$ cat config.mk
export PLATFORM = ihp-sg13g2
export DESIGN_NAME = fib_request_scheduler
export DESIGN_NICKNAME = d
export VERILOG_FILES = /design/src/rtl/fib_pkg.sv /design/src/rtl/fib_rr_picker.sv /design/src/rtl/fib_request_scheduler.sv
export SDC_FILE = /design/constraint.sdc
export NUM_CORES = 1
export LEC_CHECK = 0
export BUFFER_PORTS_ARGS = -buffer_cell sg13g2_buf_2
export CORE_ASPECT_RATIO = 1.25
export CORE_MARGIN = 25
export CORE_UTILIZATION = 51
export DETAILED_ROUTE_END_ITERATION = 7
export PLACE_DENSITY = 0.81
export SLEW_MARGIN = 20
export SYNTH_ARGS = -nofsm -noshare
export SYNTH_HDL_FRONTEND = slang
export SYNTH_SLANG_ARGS = --single-unit
$ cat constraint.sdc
create_clock -name clk_i -period 1.1 [get_ports clk_i]
set_input_delay 0.22 -clock clk_i [delete_from_list [all_inputs] [get_ports clk_i]]
set_output_delay 0.22 -clock clk_i [all_outputs]
set_load 0.03 [all_outputs]
$ cat src/rtl/fib_pkg.sv
// Shared widths and state encodings for the fibonacci request scheduler and generator.
package fib_pkg;
    localparam int FIB_WIDTH  = 14;
    localparam int ITER_WIDTH = 7;

    typedef enum logic [1:0] {IDLE, ISSUE, WAIT, RESPOND} sched_state_t;
    typedef enum logic [1:0] {GEN_IDLE, GEN_RUN, GEN_DONE} gen_state_t;
endpackage

$ cat src/rtl/fib_rr_picker.sv
// Combinational round-robin search: first asserted request at or above rr_ptr, wrapping.
module fib_rr_picker #(
    parameter int N_REQ = 4,
    parameter int IDX_W = $clog2(N_REQ)
) (
    input  logic [N_REQ-1:0] req,
    input  logic [IDX_W-1:0] rr_ptr,
    output logic             any_valid,
    output logic [IDX_W-1:0] winner
);
    logic [IDX_W-1:0] cand [N_REQ];
    logic [N_REQ-1:0] hit;

    // cand[gi] is the requester visited at search offset gi from rr_ptr
    for (genvar gi = 0; gi < N_REQ; gi++) begin : g_cand
        logic [IDX_W:0] sum;
        assign sum       = (IDX_W+1)'(rr_ptr) + (IDX_W+1)'(gi);
        assign cand[gi]  = (sum >= (IDX_W+1)'(N_REQ)) ? IDX_W'(sum - (IDX_W+1)'(N_REQ))
                                                       : IDX_W'(sum);
        assign hit[gi]   = req[cand[gi]];
    end

    always_comb begin
        any_valid = |req;
        winner    = '0;
        for (int i = N_REQ - 1; i >= 0; i--) begin
            if (hit[i]) begin
                winner = cand[i];
            end
        end
    end
endmodule

$ cat src/rtl/fib_request_scheduler.sv
// Round-robin sharing of one fibonacci generator between N_REQ requesters, with a watchdog.
module fib_request_scheduler
    import fib_pkg::*;
#(
    parameter int N_REQ          = 4,
    parameter int TIMEOUT_CYCLES = 255
) (
    input  logic                        clk_i,
    input  logic                        reset_i,
    input  logic [N_REQ-1:0]            req_i,
    input  logic [N_REQ*ITER_WIDTH-1:0] req_iterations_i,
    output logic [N_REQ-1:0]            ack_o,
    output logic [FIB_WIDTH-1:0]        result_o,
    output logic                        overflow_o,
    output logic                        timeout_o,
    output logic                        busy_o,
    output logic                        gen_start_o,
    output logic [ITER_WIDTH-1:0]       gen_iterations_o,
    input  logic                        gen_ready_i,
    input  logic                        gen_done_i,
    input  logic                        gen_overflow_i,
    input  logic [FIB_WIDTH-1:0]        gen_fibonacci_i
);
    localparam int IDX_W = $clog2(N_REQ);
    localparam int TMR_W = $clog2(TIMEOUT_CYCLES);

    sched_state_t           state_reg, state_next;
    logic [IDX_W-1:0]       rr_ptr_reg;
    logic [IDX_W-1:0]       grant_idx_reg;
    logic [ITER_WIDTH-1:0]  iter_reg;
    logic [TMR_W-1:0]       timer_reg;
    logic [FIB_WIDTH-1:0]   result_reg;
    logic                   overflow_reg;
    logic                   timeout_reg;

    logic                   any_valid;
    logic [IDX_W-1:0]       winner;
    logic [ITER_WIDTH-1:0]  iter_arr [N_REQ];
    logic                   grant;
    logic                   timer_expired;
    logic [IDX_W:0]         ptr_inc;
    logic [IDX_W-1:0]       ptr_next;

    fib_rr_picker #(.N_REQ(N_REQ), .IDX_W(IDX_W)) u_picker (
        .req       (req_i),
        .rr_ptr    (rr_ptr_reg),
        .any_valid (any_valid),
        .winner    (winner)
    );

    for (genvar gi = 0; gi < N_REQ; gi++) begin : g_req
        assign iter_arr[gi] = req_iterations_i[gi*ITER_WIDTH +: ITER_WIDTH];
        assign ack_o[gi]    = (state_reg == RESPOND) && (grant_idx_reg == IDX_W'(gi));
    end

    assign grant         = any_valid && gen_ready_i;
    assign timer_expired = (timer_reg == TMR_W'(TIMEOUT_CYCLES - 1));
    assign ptr_inc       = {1'b0, grant_idx_reg} + 1'b1;
    assign ptr_next      = (ptr_inc == (IDX_W+1)'(N_REQ)) ? '0 : ptr_inc[IDX_W-1:0];

    always_comb begin
        state_next = state_reg;
        case (state_reg)
            IDLE:    if (grant) state_next = ISSUE;
            ISSUE:   state_next = WAIT;
            WAIT:    if (gen_done_i || timer_expired) state_next = RESPOND;
            RESPOND: state_next = IDLE;
            default: state_next = IDLE;
        endcase
    end

    always_ff @(posedge clk_i) begin
        if (reset_i) begin
            state_reg     <= IDLE;
            rr_ptr_reg    <= '0;
            grant_idx_reg <= '0;
            iter_reg      <= '0;
            timer_reg     <= '0;
            result_reg    <= '0;
            overflow_reg  <= 1'b0;
            timeout_reg   <= 1'b0;
        end else begin
            state_reg <= state_next;
            case (state_reg)
                IDLE: begin
                    if (grant) begin
                        grant_idx_reg <= winner;
                        iter_reg      <= iter_arr[winner];
                    end
                end
                ISSUE: timer_reg <= '0;
                WAIT: begin
                    timer_reg <= timer_reg + 1'b1;
                    // a completion on the last allowed cycle still counts as a result
                    if (gen_done_i) begin
                        result_reg   <= gen_fibonacci_i;
                        overflow_reg <= gen_overflow_i;
                        timeout_reg  <= 1'b0;
                    end else if (timer_expired) begin
                        result_reg   <= '0;
                        overflow_reg <= 1'b0;
                        timeout_reg  <= 1'b1;
                    end
                end
                RESPOND: rr_ptr_reg <= ptr_next;
                default: ;
            endcase
        end
    end

    assign result_o         = result_reg;
    assign overflow_o       = overflow_reg;
    assign timeout_o        = timeout_reg;
    assign busy_o           = (state_reg != IDLE);
    assign gen_start_o      = (state_reg == ISSUE);
    assign gen_iterations_o = iter_reg;
endmodule

==> run summary, run 1 <==
Status = finished, violations left
Violated checks = setup timing
Post-synthesis to final-layout area growth = 41.0%
Register bit count reported by yosys = 37
Fraction of the mapped netlist area in compound gates = 0.177
Mapped Cells = 255
Post-detailed-route wirelength per cell = 21.6 µm
DIE AREA = 18700 µm²
Max cap viols = 0
Wire length on Metal2 = 5.01 mm
Worst Setup Slack post-DPL = -78.3 ps
Synthesized cell area = 3830 µm²
Max-slew headroom at the worst pin = 0.912
Yosys warns = 1
Wire length reported by the detailed router = 9.15 mm
Count of antenna diodes in the layout = 0
GR Overflow Total = 0
Min Clock Period, post-route = 1100 ps
Total track usage = 0.0686
Global-route wire length before repair = 14.1 mm
Die width = 127 µm
Highest attainable clock frequency = 907 MHz
Clock Skew = 4.92 ps
Unrepaired setup endpoints after global routing = true
Required time of the worst setup path = 1200 ps
Worst-path cell chain = buf_1 > and2_1 > a22oi_1 > buf_2 > nand3_1 > a221oi_1 > nand3b_1
Share of cells above drive strength 1 = 0.288
Number of top-level pins = 80
DPL Wire Length = 7.64 mm
Classification of the worst-slack hold path = input port to register
Fillers = 349
Number of distinct library cells after synthesis = 27
Vias per std cell = 5.49
Simple-gate area share of the yosys netlist = 0.265
Clock buffers created by TritonCTS = 9
Violation count after the first detailed-route iteration = 101
Flip-flop count of the largest register, all copies and words added = 14
Initial Util = 0.528
Number of vias in the routed layout = 2327
Worst Setup End Kind = register
Worst Max-Slew Pin Slew = 220 ps
Wire length on Metal4 = 252 µm
Critical path fanouts, max = 8
Family of cells with the greatest summed delay on the critical path = compound AO/OA/AOI/OAI gates
Number of antenna violations at the first check in global routing = 0
Final hold vios = 0
Largest family of logic cells by synthesized area = simple AND/OR/NAND/NOR gates
Post-CTS Hold Fix Bufs = 0
Delay of the slowest cell on the worst path = 200 ps
Number of clock sinks = 37
Worst Path Buf+Inv = 2
Remaining number of nets flagged by the antenna check after routing = 0
Detailed-route DRC error count = 0
Register-to-register setup slack = -3 ps
Length of the first detailed-routing pass in iterations = 4
Leakage power of the design = 146 nW
Startpoint Class = register
Number of H-tree branching levels = 3
Placeable Area = 7260 µm²
Final #Nets = 474
Post-route total power = 0.00293 W
Max-fanout violation count = 0
Average cell area after synthesis = 15.0 µm²
Buffers on Ports = 79
Mux share of post-synthesis cell area = 0.0142
Clock group share of total power = 0.210
Sum of Metal3 wire segment lengths after detailed routing = 3.89 mm
Number of pins with negative max-slew slack in the final report = 0
Critical-path cell with the highest stage delay = sg13g2_dfrbpq_2
Die Y-Extent = 147 µm
Total Negative Setup Slacks = -3.05 ps
Clock Tree Root = sg13g2_buf_4
Switching power = 0.000555 W
GPL Wtd Cong = 0.575
Maximum number of buffers from clock root to sink = 2
Seq pwr share = 0.654
Vias in the first global route = 2304
Setup violation total in the final timing report = 1
Internal = 0.00238 W
Final Worst Setup Slack = -3.05 ps
Insertion delay of the later-clocked pin in the worst-skew pair = 220 ps
Share of the clock period used by the worst path after layout = 1.00
Maximum number of pins on one net before global-route repair = 9
# rows = 25
Combinational power share = 0.136
Worst setup path category = register to register
Total power per unit cell area = 543 nW/µm²
Critical path data arrival time = 1200 ps
Switching fraction of total power = 0.189
Max rail drop VDD = 0.00467 V
N_taps = 0
Register clock-pin slew on the reported worst setup and hold paths = 40 ps
Part of the Yosys area used for sequential elements = 0.474
Parity-gate share of the synthesized area counting xor and xnor cells = 0.00379
CTS tree = built
per-layer routing:
| metal | part of all wire | global-route usage | up-vias |
|---|---|---|---|
| Metal1 | - | - | 1230 |
| Metal2 | 0.55 | 0.184 | 1047 |
| Metal3 | 0.42 | 0.0998 | 50 |
| Metal4 | 0.028 | 0 | 0 |
| Metal5 | 0 | 0 | - |
cell usage in the layout, fill, tap and decap left out, types with 7 or more instances in the layout:
cell type,n
sg13g2_o21ai_1,20
sg13g2_a22oi_1,18
sg13g2_buf_1,38
sg13g2_dfrbpq_1,33
sg13g2_and3_1,7
sg13g2_inv_1,21
sg13g2_buf_2,91
sg13g2_a221oi_1,10
sg13g2_nand3_1,21
sg13g2_tiehi,37
sg13g2_a21oi_1,15
sg13g2_nand3b_1,8
sg13g2_nor3_1,7
sg13g2_nor2_1,25
sg13g2_buf_4,14
sg13g2_nand2_1,14
cells by family (layout without fill, tap and decap cells):
kind of cell / count (synthesis) / count (layout)
other: 1 / 37
AOI/OAI and AO/OA: 65 / 65
xor gates and xnor gates: 1 / 1
buffers and inverters: 36 / 169
and+or+nand+nor: 112 / 112
muxes: 3 / 3
DFF: 37 / 37
synth_stat cells, drive strengths merged:
master   n  area share
buf     16       0.036
nand2   15       0.028
a22oi   18       0.051
o21ai   20       0.047
nand2b   7       0.017
a221oi  10       0.038
or3      2      0.0066
nand4    2      0.0057
and3     7       0.023
nand3b   8       0.027
and2     5       0.012
inv     20       0.029
mux2     3       0.014
nor2b    6       0.014
nor4     1      0.0028
a21oi   17       0.040
nor3     8       0.019
dfrbpq  37        0.47
xnor2    1      0.0038
or2      3      0.0071
nor2    26       0.049
tiehi    1      0.0019
nand3   21       0.050
or4      1      0.0038
metrics by stage:
step | utilization | cells | hold slack, ps | cell area [µm²]
global placement | 0.707 | 407 | 289 | 5130
global route | 0.744 | 424 | 178 | 5400
finish | 0.744 | 424 | 196 | 5400
detailed placement | 0.707 | 407 | 295 | 5130
CTS | 0.731 | 421 | 185 | 5310
floorplan | - | 291 | 286 | 4090
worst paths after layout:
kind	endpoint	start	cells after the start
max	gen_iterations_o[2]	rr_ptr_reg[0]	7
min reg2reg	result_o[0]	result_o[0]	2
max reg2reg	gen_iterations_o[2]	rr_ptr_reg[0]	7
min	result_o[6]	gen_fibonacci_i[6]	3
layout make-up:
cell class,instances,area [µm²],share of cell area
clock buffers,9,131,0.0242
clock inverters,3,16.3,0.00303
inverters,20,112,0.0208
multi-input cells,181,1810,0.334
flip-flops and latches,37,1820,0.337
tie cells,37,269,0.0497
repair buffers,137,1240,0.231
worst register-to-register path: cells and delay by family (launching register included):
| kind | cells | stage delay (ps) |
|---|---|---|
| flops | 1 | 200 |
| buf+inv | 2 | 230 |
| simple gates | 3 | 270 |
| compound gates | 2 | 290 |
repair_timing:
action | CTS | global route
gates resized for setup | 3 | 15
pin swaps | 1 | 13
setup buffers | 2 | 3
endpoints found under the setup margin | 13 | 30
power by group through the flow:
| stage | clock network [W] | registers, W | logic [W] |
|---|---|---|---|
| 2_1_floorplan | 0 | 0.00197 | 0.000168 |
| 3_3_place_gp | 0 | 0.00193 | 0.000375 |
| 3_5_place_dp | 0 | 0.00194 | 0.000384 |
| 4_1_cts | 0.000633 | 0.00191 | 0.000387 |
| 5_1_grt | 0.000694 | 0.00192 | 0.000438 |
| 6_report | 0.000614 | 0.00192 | 0.000399 |
(Power assumes the default switching activity.)
==> run 2, diff against run 1 <==
SYNTH_HIERARCHICAL = 1   (was unset)
==> run summary, run 2 <==
Post-CTS Hold Fix Bufs = 0
Flip-flop count of the largest register, all copies and words added = 14
Length of the first detailed-routing pass in iterations = 4
Commonest cells post-synth = sg13g2_dfrbpq_1, sg13g2_nand2_1, sg13g2_a21oi_1
Part of the Yosys area used for sequential elements = 0.476
Max-slew headroom at the worst pin = 0.915
GR Metal3 Demand/Resource = 0.0893
Total track usage = 0.0668
Core occupancy in the finished layout = 0.730
Share of cells above drive strength 1 = 0.331
Clock Skew = 3.60 ps
Highest-count cells in the layout ignoring fill and taps = sg13g2_buf_2, sg13g2_tiehi, sg13g2_dfrbpq_1
Register clock-pin slew on the reported worst setup and hold paths = 40 ps
Number of clock sinks = 37
DPL Wire Length = 7.44 mm
DP Area = 4920 µm²
Share of the clock period used by the worst path after layout = 1.05
Buffers on Ports = 79
Global-route wire length before repair = 13.4 mm
Unrepaired setup endpoints after global routing = true
N_taps = 0
Synthesized cell area = 3810 µm²
Initial Util = 0.525
Number of top-level pins = 80
Highest attainable clock frequency = 868 MHz
Number of distinct library cells after synthesis = 31
Status = finished, violations left
Startpoint Class = register
Detailed-route DRC error count = 0
Maximum number of pins on one net before global-route repair = 9
Min Clock Period, post-route = 1150 ps
CTS tree = built
Required time of the worst setup path = 1190 ps
GR Overflow Total = 0
Family of cells with the greatest summed delay on the critical path = compound AO/OA/AOI/OAI gates
Vias in the first global route = 1904
Busiest metal layer after global routing = Metal2
Max-fanout violation count = 0
Register bit count reported by yosys = 37
Post-synthesis to final-layout area growth = 39.1%
Number of H-tree branching levels = 3
Worst Max-Slew Pin Slew = 213 ps
Cells taking the most area after synthesis = sg13g2_dfrbpq_1, sg13g2_mux2_1, sg13g2_mux4_1
Commonest non-fill, non-tap cell in the layout = sg13g2_buf_2
Die Y-Extent = 147 µm
Leakage power of the design = 156 nW
Classification of the worst-slack hold path = input port to register
Final hold vios = 0
Average cell area after synthesis = 17.3 µm²
Number of vias in the routed layout = 2019
Count of antenna diodes in the layout = 0
Total power per unit cell area = 560 nW/µm²
Cell with the most instances after synthesis = sg13g2_dfrbpq_1
Global routing usage on Metal4 = 0
Remaining number of nets flagged by the antenna check after routing = 0
Vias per std cell = 5.43
Max rail drop VDD = 0.00395 V
Metal2 usage in global routing = 0.189
Worst-path cell chain = nand2b_1 > o21ai_1 > a221oi_1 > buf_8 > mux4_1 > nand2_2 > a21oi_2
Die width = 127 µm
Maximum number of buffers from clock root to sink = 2
Violation count after the first detailed-route iteration = 189
Share of Yosys cell area claimed by the top area cell type = 0.476
Worst Setup End Kind = register
Worst Path Buf+Inv = 1
Critical path fanouts, max = 8
Insertion delay of the later-clocked pin in the worst-skew pair = 220 ps
Total Negative Setup Slacks = -295 ps
Wire length reported by the detailed router = 9.17 mm
Number of antenna violations at the first check in global routing = 0
Final #Nets = 422
Placeable Area = 7260 µm²
DIE AREA = 18700 µm²
Clock buffers created by TritonCTS = 9
GPL Wtd Cong = 0.568
Yosys warns = 4
Mapped Cells = 220
Final Worst Setup Slack = -51.9 ps
Delay of the slowest cell on the worst path = 240 ps
Violated checks = setup timing
Most frequently used flop master after synthesis = sg13g2_dfrbpq_1
Critical-path cell with the highest stage delay = sg13g2_mux4_1
# rows = 25
Post-route total power = 0.00297 W
Setup violation total in the final timing report = 7
Worst setup path category = register to register
Max cap viols = 0
Post-detailed-route wirelength per cell = 24.7 µm
Critical path data arrival time = 1250 ps
Synth area leader = sg13g2_dfrbpq_1
Clock Tree Root = sg13g2_buf_4
Number of pins with negative max-slew slack in the final report = 0
Finished Cell Area = 5300 µm²
-- run 2: changes by cell type after synthesis, sizes merged, moves of 4 or more --
| cell | change |
|---|---|
| a21oi | +4 |
| a221oi | -7 |
| a22oi | -17 |
| and2 | +14 |
| and3 | -5 |
| inv | -12 |
| mux2 | +12 |
| mux4 | +7 |
| nand2 | +12 |
| nand3 | -18 |
| nand3b | -4 |
| nor2 | -14 |
| o21ai | -8 |
-- run 2: final cells by class --
type | instances | area (µm²)
Clock buffer | 9 | 131
Clock inverter | 3 | 16.3
Fill cell | 342 | 1960
Inverter | 8 | 43.5
Multi-Input combinational cell | 159 | 1890
Sequential cell | 37 | 1820
Tie cell | 37 | 269
Timing Repair Buffer | 119 | 1130
-- run 2: stage by stage --
| step | hold slack, ps | std cells | setup slack, ps |
|---|---|---|---|
| 4_1_cts | 184 | 360 | -46.3 |
| 2_1_floorplan | 299 | 256 | -9.18 |
| 3_5_place_dp | 294 | 348 | -171 |
| 5_1_grt | 181 | 372 | -115 |
| 3_3_place_gp | 288 | 348 | -72.7 |
| 6_report | 197 | 372 | -51.9 |
-- run 2: power by group --
group / switching (W) / total (W) / internal [W]
clock network: 0.000294 / 0.000602 / 0.000307
logic: 0.000226 / 0.000449 / 0.000223
registers: 0.0000278 / 0.00192 / 0.00189
total: 0.000548 / 0.00297 / 0.00242
-- run 2: path summary, 6_finish.rpt --
kind | startpoint | to | slack (ps) | cells past startpoint
worst max-delay path | rr_ptr_reg[1] | gen_iterations_o[1] | -50 | 7
worst min-delay path | reset_i | gen_iterations_o[0] | 200 | 2
worst max register to register | rr_ptr_reg[1] | gen_iterations_o[1] | -50 | 7
worst min register to register | gen_iterations_o[2] | gen_iterations_o[2] | 300 | 2
-- run 2: routing by layer --
metal	wire, µm	up-vias	share of wire
Metal1	-	1072	-
Metal2	5250	868	0.57
Metal3	3520	79	0.38
Metal4	402	0	0.044
Metal5	0	-	0
-- run 2: kinds of logic after synthesis --
kind of cell	after synthesis	synth area share
simple gates	98	0.232
other cells	1	0.00191
compound gates	38	0.0977
buf+inv	23	0.0472
mux	22	0.141
flops	37	0.476
xor+xnor	1	0.00381
-- run 2: what timing repair did --
item,CTS,global route
endpoints found under the hold margin,0,0
setup endpoints to repair,13,31
resized for setup,8,20
pin swaps,6,11
setup buffers,0,12
==> run 3, diff against run 2 <==
CELL_PAD_IN_SITES_DETAIL_PLACEMENT = 1   (was unset)
CELL_PAD_IN_SITES_GLOBAL_PLACEMENT = 2   (was unset)
CORE_UTILIZATION = 33   (was 51)
HOLD_SLACK_MARGIN = 0.15   (was unset)
PLACE_DENSITY = unset   (was 0.81)
PLACE_DENSITY_LB_ADDON = 0.1   (was unset)
==> run summary, run 3 (synthesis results as in run 2) <==
Total power per unit cell area = 562 nW/µm²
Max cap viols = 0
Total track usage = 0.0522
Insertion delay of the later-clocked pin in the worst-skew pair = 230 ps
Highest attainable clock frequency = 912 MHz
Sum of Metal3 wire segment lengths after detailed routing = 4.18 mm
Wire length on Metal2 = 4.99 mm
Maximum number of buffers from clock root to sink = 2
Vias in the first global route = 2112
Startpoint Class = register
Final hold vios = 0
Final #Nets = 421
Die Y-Extent = 170 µm
Register clock-pin slew on the reported worst setup and hold paths = 40 ps
DPL Wire Length = 7.54 mm
Placed cells = 353
Post-synthesis to final-layout area growth = 39.2%
Unrepaired setup endpoints after global routing = true
Post-detailed-route wirelength per cell = 24.9 µm
Detailed-route DRC error count = 0
Number of clock sinks = 37
Number of top-level pins = 80
Vias per std cell = 5.20
Wire length reported by the detailed router = 9.24 mm
Worst setup path category = register to register
Maximum number of pins on one net before global-route repair = 9
Initial Util = 0.340
Max-slew headroom at the worst pin = 0.925
Worst Setup End Kind = register
Number of antenna violations at the first check in global routing = 0
Post-CTS Hold Fix Bufs = 0
Number of vias in the routed layout = 1928
Clock buffers created by TritonCTS = 9
Wire length on Metal4 = 74 µm
Buffers on Ports = 79
Commonest non-fill, non-tap cell in the layout = sg13g2_buf_2
Highest-count cells in the layout ignoring fill and taps = sg13g2_buf_2, sg13g2_tiehi, sg13g2_dfrbpq_1
Share of cells above drive strength 1 = 0.340
Placeable Area = 11200 µm²
Critical path fanouts, max = 8
Critical path data arrival time = 1200 ps
N_taps = 0
Max-fanout violation count = 0
Min Clock Period, post-route = 1100 ps
Die width = 146 µm
Worst Max-Slew Pin Slew = 189 ps
Share of the clock period used by the worst path after layout = 0.997
Remaining number of nets flagged by the antenna check after routing = 0
DIE AREA = 24900 µm²
Clock Skew = 7.62 ps
CTS tree = built
Flip-flop count of the largest register, all copies and words added = 14
GPL Wtd Cong = 0.560
Length of the first detailed-routing pass in iterations = 4
Required time of the worst setup path = 1200 ps
Setup violation total in the final timing report = 0
Core occupancy in the finished layout = 0.474
Number of H-tree branching levels = 3
Global-route wire length before repair = 14.2 mm
Final standard cell count with taps included and fillers excluded = 371
Clock Tree Root = sg13g2_buf_4
Classification of the worst-slack hold path = input port to register
Violation count after the first detailed-route iteration = 59
GR Overflow Total = 0
# rows = 31
Number of pins with negative max-slew slack in the final report = 0
Count of antenna diodes in the layout = 0
Max rail drop VDD = 0.00815 V
Leakage power of the design = 360 nW
Status = finished clean
==> run 3: changes by cell type in the layout (fill, tap and decap cells not counted), moves of 2 or more <==
cell / previous run / this run
sg13g2_a21oi_1: 15 / 17
sg13g2_buf_8: 5 / 7
sg13g2_buf_2: 79 / 85
sg13g2_buf_4: 15 / 12
sg13g2_buf_1: 29 / 23
sg13g2_a21oi_2: 6 / 4
==> run 3: area by class of cell <==
type,instances,area (µm²)
Multi-Input combinational cell,159,1880
Clock inverter,3,16.3
Inverter,8,43.5
Tie cell,37,269
Sequential cell,37,1820
Timing Repair Buffer,118,1150
Fill cell,804,5890
Clock buffer,9,131
==> run 3: where the power goes <==
group | switching (W) | internal (W)
sequential | 0.0000263 | 0.00189
combinational | 0.000216 | 0.000224
clock | 0.000314 | 0.000308
==> run 3: layer usage <==
layer | vias up | global-route usage | part of all wire
Metal1 | 1069 | - | -
Metal2 | 844 | 0.131 | 0.54
Metal3 | 15 | 0.0833 | 0.45
Metal4 | 0 | 0 | 0.0080
Metal5 | - | 0 | 0
==> run 3: worst paths after layout <==
path / from / slack (ps) / cells past startpoint / to
max: rr_ptr_reg[1] / 3 / 7 / gen_iterations_o[6]
min: gen_fibonacci_i[10] / 190 / 3 / result_o[10]
min reg2reg: gen_iterations_o[1] / 300 / 2 / gen_iterations_o[1]
max reg2reg: rr_ptr_reg[1] / 3 / 7 / gen_iterations_o[6]
==> run 3: what timing repair did <==
item	4_1_cts	5_1_grt
pin swaps	0	9
gates resized for setup	8	22
setup buffers	1	6
endpoints found under the hold margin	0	0
setup endpoints to repair	13	24
==> run 3: critical path, stage by stage (launching register included) <==
cell and delay [ps]:
sg13g2_dfrbpq_2 220, sg13g2_nand2b_1 100, sg13g2_a21oi_2 50, sg13g2_a221oi_1 140
sg13g2_buf_8 150, sg13g2_mux4_1 220, sg13g2_nand2_1 40, sg13g2_a21oi_1 50
==> run 3: per-stage QoR <==
stage	total power (W)	TNS, ps	hold WS, ps	cell area, µm²	worst slack [ps]
after floorplan	0.00218	-36.7	299	4080	-9.18
after global placement	0.00235	-546	288	4950	-80.0
after detailed placement	0.00235	-600	290	4950	-89.9
after CTS	0.00299	-150	176	5130	-29.3
after global routing	0.00312	-669	177	5300	-70.9
final	0.00298	0	187	5300	3.14
